`config.mk`:
```
export PLATFORM = asap7
export DESIGN_NAME = clock_divider_multi
export DESIGN_NICKNAME = d
export VERILOG_FILES = /design/src/rtl/clock_divider_pkg.sv /design/src/rtl/clock_divider_channel.sv /design/src/rtl/clock_divider_multi.sv
export SDC_FILE = /design/constraint.sdc
export NUM_CORES = 1
export LEC_CHECK = 0
export BUFFER_PORTS_ARGS = -buffer_cell BUFx2_ASAP7_75t_R
export CAP_MARGIN = 25
export CORE_AREA = 1 1 20.6 20.8
export CORNER = WC
export CTS_BUF_LIST = BUFx4_ASAP7_75t_R BUFx8_ASAP7_75t_R
export CTS_CLUSTER_DIAMETER = 50
export DETAILED_ROUTE_END_ITERATION = 16
export DIE_AREA = 0 0 21.6 21.8
export PLACE_DENSITY = 0.62
export SLEW_MARGIN = 40
export SYNTH_ARGS = -nofsm -noshare
export SYNTH_HDL_FRONTEND = slang
export SYNTH_SLANG_ARGS = --single-unit
```
`constraint.sdc`:
```
# times in ps, capacitances in fF
create_clock -name clk -period 1350 [get_ports clk]
set_clock_uncertainty 15 [all_clocks]
set_input_delay 135 -clock clk [delete_from_list [all_inputs] [get_ports clk]]
set_output_delay 135 -clock clk [all_outputs]
set_load 1 [all_outputs]
```
`src/rtl/clock_divider_pkg.sv`:
```
// Shared defaults and sizing helpers for the multi-channel clock divider.
package clock_divider_pkg;

  localparam int CNT_W_DEF       = 17;
  localparam int DIV_DEFAULT_DEF = 100000;

  // Width of a channel index; a single-channel build still needs one select bit.
  function automatic int ch_w(input int num_ch);
    return (num_ch > 1) ? $clog2(num_ch) : 1;
  endfunction

endpackage

```
`src/rtl/clock_divider_channel.sv`:
```
// One divider channel: counter, active/shadow divide pair and glitch-free
// divide switching at half-period boundaries.
module clock_divider_channel
  import clock_divider_pkg::*;
#(
  parameter int CNT_W       = CNT_W_DEF,
  parameter int DIV_DEFAULT = DIV_DEFAULT_DEF
) (
  input  logic             clk,
  input  logic             reset,
  input  logic             en,
  input  logic             sync,
  input  logic             wr,
  input  logic [CNT_W-1:0] wr_div,
  output logic             pending,
  output logic             clk_out,
  output logic             tick
);

  localparam logic [CNT_W-1:0] DIV_INIT = CNT_W'(DIV_DEFAULT);

  logic [CNT_W-1:0] div_q;
  logic [CNT_W-1:0] shadow_q;
  logic [CNT_W-1:0] cnt_q;
  logic             pending_q;
  logic             clk_out_q;
  logic             tick_q;

  logic terminal;
  logic apply;

  assign terminal = (cnt_q == div_q);
  // A stopped channel has no half-period in flight, so it may switch at once.
  assign apply    = pending_q && (sync || !en || terminal);

  // NOTE: every state register uses <= so all of them sample the same pre-edge
  // values; a blocking write here would let later statements see the new value.
  always_ff @(posedge clk or negedge reset) begin
    if (!reset) begin
      div_q     <= DIV_INIT;
      shadow_q  <= DIV_INIT;
      cnt_q     <= '0;
      pending_q <= 1'b0;
      clk_out_q <= 1'b0;
      tick_q    <= 1'b0;
    end else begin
      tick_q <= 1'b0;
      if (sync) begin
        cnt_q     <= '0;
        clk_out_q <= 1'b0;
      end else if (en) begin
        if (terminal) begin
          cnt_q     <= '0;
          clk_out_q <= ~clk_out_q;
          tick_q    <= 1'b1;
        end else begin
          cnt_q <= cnt_q + 1'b1;
        end
      end
      if (apply) begin
        div_q     <= shadow_q;
        pending_q <= 1'b0;
      end
      // Writes are only accepted while nothing is pending, so this never
      // collides with an apply in the same cycle.
      if (wr) begin
        shadow_q  <= wr_div;
        pending_q <= 1'b1;
      end
    end
  end

  assign pending = pending_q;
  assign clk_out = clk_out_q;
  assign tick    = tick_q;

endmodule

```
`src/rtl/clock_divider_multi.sv`:
```
// Multi-channel programmable clock divider: shared configuration port with a
// per-channel shadow register, global phase-alignment restart.
module clock_divider_multi
  import clock_divider_pkg::*;
#(
  parameter int NUM_CH      = 4,
  parameter int CNT_W       = CNT_W_DEF,
  parameter int DIV_DEFAULT = DIV_DEFAULT_DEF
) (
  input  logic                      clk,
  input  logic                      reset,
  input  logic [NUM_CH-1:0]         en,
  input  logic                      sync,
  input  logic                      cfg_valid,
  input  logic [ch_w(NUM_CH)-1:0]   cfg_ch,
  input  logic [CNT_W-1:0]          cfg_div,
  output logic                      cfg_ready,
  output logic [NUM_CH-1:0]         clk_out,
  output logic [NUM_CH-1:0]         tick
);

  logic [NUM_CH-1:0] pending;
  logic [NUM_CH-1:0] wr;

  // NOTE: cfg_ready gets its default before the loop so every path assigns it
  // and no latch is inferred; out-of-range channels keep the default of 1.
  always_comb begin
    cfg_ready = 1'b1;
    for (int i = 0; i < NUM_CH; i++) begin
      if (32'(cfg_ch) == 32'(i)) cfg_ready = ~pending[i];
    end
  end

  for (genvar g = 0; g < NUM_CH; g++) begin : g_ch
    assign wr[g] = cfg_valid && cfg_ready && (32'(cfg_ch) == 32'(g));

    clock_divider_channel #(
      .CNT_W       (CNT_W),
      .DIV_DEFAULT (DIV_DEFAULT)
    ) u_channel (
      .clk     (clk),
      .reset   (reset),
      .en      (en[g]),
      .sync    (sync),
      .wr      (wr[g]),
      .wr_div  (cfg_div),
      .pending (pending[g]),
      .clk_out (clk_out[g]),
      .tick    (tick[g])
    );
  end

endmodule

```
==> results of run 1 <==
==> layout make-up <==
| cell class | count | area, sq um |
|---|---|---|
| Inverter | 121 | 5.293 |
| Clock inverter | 5 | 0.3208 |
| Clock buffer | 43 | 6.503 |
| Timing Repair Buffer | 68 | 6.357 |
| Fill cell | 1964 | 197.1 |
| Sequential cell | 216 | 81.88 |
| Tie cell | 216 | 9.448 |
| Tap cell | 146 | 4.257 |
| Multi-Input combinational cell | 710 | 74.11 |
==> flip-flops by register name (all words and copies together) (netlist names) <==
| signal | cells |
|---|---|
| g_ch.u_channel.tick | 4 |
| g_ch.u_channel.pending | 4 |
| g_ch.u_channel.shadow_q | 68 |
| g_ch.u_channel.div_q | 68 |
| g_ch.u_channel.cnt_q | 68 |
| g_ch.u_channel.clk_out | 4 |
==> repair_timing <==
action / CTS / global route
hold buffers: 1 / 0
gates resized for setup: 0 / 0
endpoints found under the hold margin: 37 / 0
==> per-stage QoR <==
stage	util, %	hold slack (ps)	std cells	cell area (sq um)
3_5_place_dp	46.74	70.85	1472	180.1
3_3_place_gp	46.45	70.61	1461	179.0
5_1_grt	48.84	3.759	1525	188.2
6_report	48.84	8.725	1525	188.2
2_1_floorplan	-	68.98	1370	178.8
4_1_cts	48.53	11.82	1521	187.0
==> how the worst min path moves through the flow <==
| stage | startpoint | slack, ps | cells past startpoint | end |
|---|---|---|---|---|
| finish | reset | 9 | 2 | g_ch[0].u_channel.tick$_DFF_PN0_ |
| detailed placement | g_ch[0].u_channel.shadow_q[9]$_DFFE_PN1P_ | 71 | 1 | g_ch[0].u_channel.div_q[9]$_DFFE_PN1P_ |
| global placement | g_ch[0].u_channel.shadow_q[9]$_DFFE_PN1P_ | 71 | 1 | g_ch[0].u_channel.div_q[9]$_DFFE_PN1P_ |
| global route | reset | 4 | 2 | g_ch[0].u_channel.tick$_DFF_PN0_ |
| floorplan | g_ch[1].u_channel.shadow_q[14]$_DFFE_PN0P_ | 69 | 1 | g_ch[1].u_channel.div_q[14]$_DFFE_PN0P_ |
| CTS | cfg_div[2] | 12 | 2 | g_ch[3].u_channel.shadow_q[2]$_DFFE_PN0P_ |
==> per-layer routing <==
layer  track usage (%)  wire length, um  vias up  part of all wire (%)
M1                   -                -     4091                     -
M2               21.85             1352     6322                    40
M3               17.11             1665      516                    50
M4               1.663              282       57                   8.4
M5               1.543               61        0                   1.8
M6                   0                0        0                     0
M7                   0                0        -                     0
==> worst register-to-register path, stage delays in order (launching register included) <==
cell and delay (ps):
DFFASRHQNx1 128, XOR2x2 61, OR4x1 57, OR3x1 67, OA211x2 117, NOR2x1 77
BUFx3 57, BUFx3 41, BUFx3 39, AOI21x1 17
==> power breakdown <==
part | internal, mW | switching (mW) | leakage, nW
combinational | 0.0512 | 0.0390 | 1090
clock | 0.0718 | 0.0526 | 123
sequential | 0.148 | 0.0220 | 488
==> placed cells by master, fill, tap and decap left out, types with 3 or more instances in the layout <==
| cell | n |
|---|---|
| INVx1 | 121 |
| AND3x1 | 29 |
| AND5x1 | 3 |
| TIEHIx1 | 216 |
| AND2x2 | 14 |
| XNOR2x2 | 4 |
| AND4x1 | 6 |
| OAI22x1 | 4 |
| OR3x1 | 36 |
| AO21x1 | 121 |
| AOI21x1 | 38 |
| OR5x1 | 6 |
| INVx2 | 4 |
| OR2x2 | 14 |
| AO32x1 | 21 |
| BUFx8 | 30 |
| NAND2x1 | 79 |
| AO221x1 | 20 |
| OA211x2 | 25 |
| XOR2x2 | 55 |
| OAI21x1 | 28 |
| BUFx4 | 14 |
| AO22x1 | 9 |
| NOR2x1 | 80 |
| BUFx2 | 44 |
| DFFASRHQNx1 | 216 |
| OR4x1 | 29 |
| OA21x2 | 79 |
| BUFx3 | 16 |
| BUFx16f | 3 |
==> cells by family (layout without fill, tap and decap cells) <==
group                  Yosys count  after routing  synth area share (%)
AND/OR/NAND/NOR                302            302                 16.22
AO/OA/AOI/OAI                  348            348                 21.83
XOR/XNOR                        60             60                 5.688
flip-flops                     216            216                 48.33
buffers and inverters          228            237                 7.908
other                            1            216               0.02582
==> results.json, run 1 <==
{
  "status": "completed",
  "drv_cap": 0,
  "crit_required_ps": 1466,
  "cts.sink_count": 216,
  "syn-cell-area_sq_um": 169.4,
  "grt_pass1_vias": 9858,
  "clkTransAtPathRegs_ps": 24,
  "synth_top_area_share_pct": 48.33,
  "crit_family": "simple AND/OR/NAND/NOR gates",
  "htreeDepth": 1,
  "drt_pass1_iterations": 4,
  "dr_total_vias": 10990,
  "drtIter0Drc": 279,
  "diodes": 0,
  "hold_viol": 0,
  "worst_slew_pin_slew_ps": 191.1,
  "grt_max_degree": 69,
  "reg2reg_to": "g_ch[0].u_channel.div_q[7]$_DFFE_PN1P_",
  "pre_cts_ws_ps": 645.0,
  "path_buf_inv": 3,
  "overflow": 0,
  "power.density_mw_per_mm2": 2051,
  "leakage_nw": 1700,
  "final.setup.tns_ps": 0,
  "hold_class": "in2async",
  "crit_arrival_ps": 804,
  "max_stage_delay_ps": 128,
  "path_cells": "XOR2x2 > OR4x1 > OR3x1 > OA211x2 > NOR2x1 > BUFx3 > BUFx3 > BUFx3 > AOI21x1",
  "crit_path_end_kind": "flop",
  "dieWidth_um": 21.60,
  "root_buffer": "BUFx4",
  "vdd_drop_max_mv": 0.9158,
  "fin_crit_sh_pct": 51.02,
  "finalSetupViolations": 0,
  "critPathKind": "reg2reg",
  "portBuffers": 35,
  "die_h_um": 21.80,
  "avgSynthCellArea_sq_um": 0.1467,
  "crit_end": "g_ch[0].u_channel.div_q[7]$_DFFE_PN1P_",
  "gp_congestion": 0.5431,
  "worstSetupStartpoint": "g_ch[0].u_channel.cnt_q[11]$_DFFE_PN0P_",
  "drv_slew": 0,
  "clkLatencyLatePin_ps": 148,
  "syn2layout_area_growth_pct": 11.06,
  "ys_ff_latch": 216,
  "period_needed_ps": 688.7,
  "dieArea_sq_um": 470.9,
  "post_cts.repair.setup_buffers": 0,
  "synthCells": 1155,
  "ys.flop_type": "DFFASRHQNx1",
  "async_reset_ff_share_pct": 100.0,
  "wl_um": 3360,
  "rsz0062_at_grt": "false",
  "ys_types": 34,
  "synth.largest_area_cell": "DFFASRHQNx1",
  "ys_warn_count": 1,
  "ff2ff_setup_slack_ps": 661,
  "synth_common_cells": "DFFASRHQNx1, AO21x1, INVx1",
  "wire_per_inst_um": 2.203,
  "initial_utilization_pct": 43.98,
  "setup_slack_ps": 661.3,
  "hpwlAfterDp_um": 2244,
  "grt_pass1_wl_um": 5249,
  "fin_nets": 1388,
  "synth.top_cells.by_area": "DFFASRHQNx1, AO21x1, XOR2x2, OA21x2, NOR2x1",
  "crit_path_frequent_cell": "BUFx3",
  "cp-start-kind": "flop",
  "pin_count": 36,
  "synthMostInstantiatedCell": "DFFASRHQNx1",
  "cp_max_fo": 30,
  "total_power_uw": 386.0,
  "rr_worst_depth": 9,
  "num_rows": 73,
  "core_area_sq_um": 385.3,
  "yosysSeqAreaShare_pct": 48.33,
  "drt-vias-per-instance": 7.204,
  "clock.fmax_mhz": 1452,
  "cts_inserted_buffers": 28,
  "clockBufferDepth": 3,
  "drive_above_1_share_pct": 22.70,
  "slew_headroom_pct": 40.30,
  "cts_tree": "built",
  "drc": 0,
  "cpMaxStageDelayCell": "DFFASRHQNx1",
  "ant_nets": 0,
  "crit_cells": 9,
  "grt_use_total_pct": 8.590,
  "reg2reg_from": "g_ch[0].u_channel.cnt_q[11]$_DFFE_PN0P_"
}
Note: power is estimated with default switching activity, not from simulation.
==> run 2, diff against run 1 <==
- clock period: 1350 -> 690 ps (I/O delays scaled with it)
==> run 2 against run 1 <==
  * Fmax grew 17%
  * Count of clock-buffer cells in the layout is the same
  * Combinational power grew 100%
  * First-iteration DRC count grew 18%
  * Flip-flop and latch count is the same
  * Setup slack lost 560 ps
  * Non-clock buffer count grew 62
  * Global-route usage grew 0.074 points
  * Final area grew 2.6%
  * Hold slack gained 2.4 ps
  * Final cell count grew 4.1%
  * Via count grew 4.0%
==> results.json, run 2 (synthesized netlist as in run 1, its figures left out) <==
{
  "crit_path_end_kind": "flop",
  "drv_slew": 0,
  "grt_use_total_pct": 8.664,
  "reg2reg_to": "g_ch[0].u_channel.div_q[0]$_DFFE_PN0P_",
  "rr_worst_depth": 7,
  "drv_cap": 0,
  "largestRegisters": "g_ch.u_channel.cnt_q (68), g_ch.u_channel.div_q (68), g_ch.u_channel.shadow_q (68)",
  "dieArea_sq_um": 470.9,
  "htreeDepth": 1,
  "hold_buffers": 52,
  "die_h_um": 21.80,
  "hpwlAfterDp_um": 2228,
  "final_cell_mix": "DFFASRHQNx1, TIEHIx1, INVx1, AO21x1, BUFx2",
  "setup_slack_ps": 100.4,
  "ff2ff_setup_slack_ps": 100,
  "pin_count": 36,
  "grt_pass1_vias": 9834,
  "period_needed_ps": 589.6,
  "clockBufferDepth": 3,
  "holdCritStartpoint": "cfg_div[8]",
  "holdPathEnd": "g_ch[3].u_channel.shadow_q[8]$_DFFE_PN0P_",
  "m3_length_um": 1711,
  "cts_inserted_buffers": 28,
  "final.setup.tns_ps": 0,
  "core_area_sq_um": 385.3,
  "pre_cts_ws_ps": 111.9,
  "clkLatencyLatePin_ps": 146,
  "worst_slew_pin_slew_ps": 182.0,
  "hold_viol": 0,
  "power.density_mw_per_mm2": 4034,
  "dr_wl_m4_um": 274,
  "diodes": 0,
  "slew_headroom_pct": 43.12,
  "cp-start-kind": "flop",
  "dr_total_vias": 11430,
  "drive_above_1_share_pct": 26.07,
  "holdPathStages": 4,
  "cp_max_fo": 22,
  "vdd_drop_max_mv": 1.598,
  "overflow": 0,
  "drt-vias-per-instance": 7.196,
  "nFillCells": 1933,
  "syn2layout_area_growth_pct": 13.99,
  "reg2reg_from": "g_ch[0].u_channel.cnt_q[12]$_DFFE_PN0P_",
  "critPathKind": "reg2reg",
  "grt_max_degree": 57,
  "leakage_nw": 1764,
  "hold_class": "in2reg",
  "wl_m2_um": 1383,
  "drt_pass1_iterations": 4,
  "dieWidth_um": 21.60,
  "num_rows": 73,
  "gp_congestion": 0.5537,
  "worstSetupStartpoint": "g_ch[0].u_channel.cnt_q[12]$_DFFE_PN0P_",
  "ant_nets": 0,
  "grt_pass1_wl_um": 5277,
  "cts.sink_count": 216,
  "wire_per_inst_um": 2.154,
  "clkTransAtPathRegs_ps": 24,
  "root_buffer": "BUFx4",
  "drc": 0,
  "crit_arrival_ps": 686,
  "fin_nets": 1450,
  "finalSetupViolations": 0,
  "drtIter0Drc": 328,
  "clock.fmax_mhz": 1696,
  "portBuffers": 35,
  "crit_required_ps": 787,
  "status": "completed",
  "routed.top_layer": "M5",
  "wl_um": 3420,
  "fin_crit_sh_pct": 85.44,
  "post_cts.repair.setup_buffers": 0,
  "total_power_uw": 779.2,
  "cts_tree": "built",
  "initial_utilization_pct": 43.98,
  "rsz0062_at_grt": "false"
}
## run 2: worst max-delay path, stage by stage (launching register included)
cell	delay (ps)
DFFASRHQNx1	128
XOR2x2	60
OR4x1	58
OR3x1	68
OA211x2	79
BUFx3	65
OA21x2	55
AOI21x1	18
## run 2: worst max-delay path by stage
| stage | endpoint | cells past startpoint |
|---|---|---|
| 2_1_floorplan | g_ch[0].u_channel.cnt_q[15]$_DFFE_PN0P_ | 6 |
| 3_3_place_gp | g_ch[3].u_channel.div_q[0]$_DFFE_PN0P_ | 7 |
| 3_5_place_dp | g_ch[3].u_channel.div_q[11]$_DFFE_PN0P_ | 7 |
| 4_1_cts | g_ch[3].u_channel.div_q[11]$_DFFE_PN0P_ | 7 |
| 5_1_grt | g_ch[3].u_channel.div_q[11]$_DFFE_PN0P_ | 7 |
| 6_report | g_ch[0].u_channel.div_q[0]$_DFFE_PN0P_ | 7 |
## run 2: stage by stage
| stage | instance area, sq um | utilization, % | hold slack (ps) | instances |
|---|---|---|---|---|
| after floorplan | 178.8 | - | 11.16 | 1370 |
| after global placement | 179.7 | 46.63 | 70.92 | 1467 |
| after detailed placement | 179.7 | 46.64 | 70.81 | 1467 |
| after CTS | 191.2 | 49.62 | 0.1287 | 1568 |
| after global routing | 193.1 | 50.13 | 1.562 | 1588 |
| final | 193.1 | 50.13 | 11.17 | 1588 |
## run 2: power by group
part           switching, mW  internal (mW)  leakage, nW
Combinational         0.0779          0.104         1140
Clock                  0.105          0.159          140
Sequential            0.0437          0.289          488
Total                  0.226          0.551         1760
## run 2: per-layer routing
| metal | track usage (%) | up-vias |
|---|---|---|
| M1 | - | 4216 |
| M2 | 22.21 | 6636 |
| M3 | 17.37 | 523 |
| M4 | 1.504 | 53 |
| M5 | 1.390 | 0 |
| M6 | 0 | 0 |
| M7 | 0 | - |
## run 2: cell type report
type                            count  area [sq um]  share of cell area (%)
Inverter                          121         5.293                   2.740
Tie cell                          216         9.448                   4.892
Timing Repair Buffer              130         10.56                   5.465
Sequential cell                   216         81.88                   42.39
Clock inverter                      6        0.3645                  0.1887
Multi-Input combinational cell    710         74.11                   38.37
Clock buffer                       43         7.232                   3.744
Tap cell                          146         4.257                   2.204
==> run 3, diff against run 2 <==
- CAP_MARGIN: 25 -> 15
- clock period: 690 -> 740 ps (I/O delays scaled with it)
==> run 3 against run 2 <==
  * Die area unchanged
  * Hold slack got worse by 5.0 ps
  * Non-clock buffer count increased by 9
  * Fmax decreased by 1.1%
  * Sequential share of layout area decreased by 0.29 points
  * Critical path type unchanged
==> results.json, run 3 (synthesized netlist as in run 1, its figures left out) <==
{
  "htreeDepth": 1,
  "p_sw_share_pct": 28.99,
  "pin_count": 36,
  "slew_headroom_pct": 44.75,
  "drt-vias-per-instance": 7.098,
  "rr_worst_depth": 7,
  "largestRegisters": "g_ch.u_channel.cnt_q (68), g_ch.u_channel.div_q (68), g_ch.u_channel.shadow_q (68)",
  "wire_per_inst_um": 2.157,
  "num_rows": 73,
  "ant_nets": 0,
  "clkLatencyLatePin_ps": 153,
  "drive_above_1_share_pct": 26.48,
  "status": "completed",
  "hold_class": "in2reg",
  "initial_utilization_pct": 43.98,
  "drc": 0,
  "gr-max-usage-layer": "M2",
  "m2_usage_pct": 22.69,
  "syn2layout_area_growth_pct": 14.77,
  "cp_max_fo": 20,
  "p_switching_uw": 210.5,
  "final.setup.tns_ps": 0,
  "combPwrFrac_pct": 23.6,
  "wl_um": 3443,
  "core_area_sq_um": 385.3,
  "diodes": 0,
  "drtIter0Drc": 327,
  "final_cell_mix": "DFFASRHQNx1, TIEHIx1, INVx1, AO21x1, BUFx2",
  "worst_hold_slack_ps": 6.155,
  "drv_slew": 0,
  "holdPathStages": 4,
  "root_buffer": "BUFx4",
  "drv_cap": 0,
  "grt_use_total_pct": 8.780,
  "crit_arrival_ps": 720,
  "dieArea_sq_um": 470.9,
  "rsz0062_at_grt": "false",
  "vdd_drop_max_mv": 1.308,
  "crit_path_end_kind": "flop",
  "grt_max_degree": 61,
  "holdCritStartpoint": "en[0]",
  "total_power_uw": 726.3,
  "crit_required_ps": 863,
  "cts_inserted_buffers": 28,
  "period_needed_ps": 596.1,
  "finalSetupViolations": 0,
  "cts_tree": "built",
  "fin_nets": 1459,
  "worst_slew_pin_slew_ps": 176.8,
  "fin_crit_sh_pct": 80.55,
  "clkTransAtPathRegs_ps": 23,
  "grt_pass1_wl_um": 5387,
  "dr_total_vias": 11330,
  "dieWidth_um": 21.60,
  "gp_congestion": 0.5408,
  "critPathKind": "reg2reg",
  "hpwlAfterDp_um": 2229,
  "cts.sink_count": 216,
  "hold_viol": 0,
  "p_clk_share_pct": 33.6,
  "cp-start-kind": "flop",
  "drt_pass1_iterations": 4,
  "portBuffers": 35,
  "internal_power_uw": 514.0,
  "reg2reg_from": "g_ch[0].u_channel.cnt_q[11]$_DFFE_PN0P_",
  "die_h_um": 21.80,
  "seqPwrFrac_pct": 42.7,
  "clock.fmax_mhz": 1678,
  "overflow": 0,
  "worstSetupStartpoint": "g_ch[0].u_channel.cnt_q[11]$_DFFE_PN0P_",
  "clockBufferDepth": 3,
  "leakage_nw": 1789,
  "power.density_mw_per_mm2": 3735,
  "use_m4_pct": 1.888,
  "grt_pass1_vias": 10010,
  "m3_usage_pct": 17.04
}
==> run 3: cell count changes in the layout (fill, tap and decap cells not counted), sizes merged <==
cell and delta:
BUF +11, CKINVDC +1, INV -4
==> run 3: final cells by class <==
cell class / count / area [sq um]
timing repair buffer: 139 / 11.78
tap: 146 / 4.257
multi-input combinational: 710 / 74.11
inverter: 121 / 5.293
clock buffer: 45 / 7.217
sequential: 216 / 81.88
clock inverter: 3 / 0.4666
fill: 1918 / 190.8
tie: 216 / 9.448
==> run 3: worst paths after layout <==
check	slack (ps)	end
min in group asynchronous	22	g_ch[3].u_channel.div_q[5]$_DFFE_PN1P_
max in group asynchronous	540	g_ch[1].u_channel.shadow_q[9]$_DFFE_PN1P_
max	144	g_ch[0].u_channel.div_q[0]$_DFFE_PN0P_
min reg2reg	64	g_ch[0].u_channel.div_q[15]$_DFFE_PN1P_
min	6	g_ch[0].u_channel.cnt_q[8]$_DFFE_PN0P_
max reg2reg	144	g_ch[0].u_channel.div_q[0]$_DFFE_PN0P_
==> run 3: power by group through the flow <==
stage | clock network (mW) | logic, mW | registers, mW
after floorplan | 0 | 0.151 | 0.307
after global placement | 0 | 0.161 | 0.315
after detailed placement | 0 | 0.162 | 0.315
after CTS | 0.248 | 0.169 | 0.311
after global routing | 0.259 | 0.181 | 0.313
final | 0.244 | 0.172 | 0.310
==> run 3: metrics by stage <==
step	instance area, sq um	utilization [%]	std cells	setup WS, ps
3_5_place_dp	179.7	46.64	1467	152.4
2_1_floorplan	178.8	-	1370	182.2
4_1_cts	191.9	49.80	1575	146.9
6_report	194.5	50.47	1596	143.9
5_1_grt	194.5	50.47	1596	126.2
3_3_place_gp	179.7	46.64	1467	156.1
==> run 3: timing repair <==
| action | in CTS | in global routing |
|---|---|---|
| setup buffers | 0 | 0 |
| endpoints found under the hold margin | 133 | 34 |
| hold buffers | 60 | 13 |
==> run 3: critical path: stages (launching register included) <==
cell	delay [ps]
DFFASRHQNx1	127
XOR2x2	60
OR4x1	57
OR3x1	65
OA211x2	97
NOR2x1	60
BUFx3	71
AOI21x1	24
==> run 3: metal layers <==
| metal | routed length, um | up-vias | share of wire (%) |
|---|---|---|---|
| M7 | 0 | - | 0 |
| M6 | 0 | 0 | 0 |
| M5 | 78 | 0 | 2.3 |
| M4 | 304 | 59 | 8.8 |
| M3 | 1679 | 520 | 49 |
| M2 | 1381 | 6516 | 40 |
| M1 | - | 4233 | - |
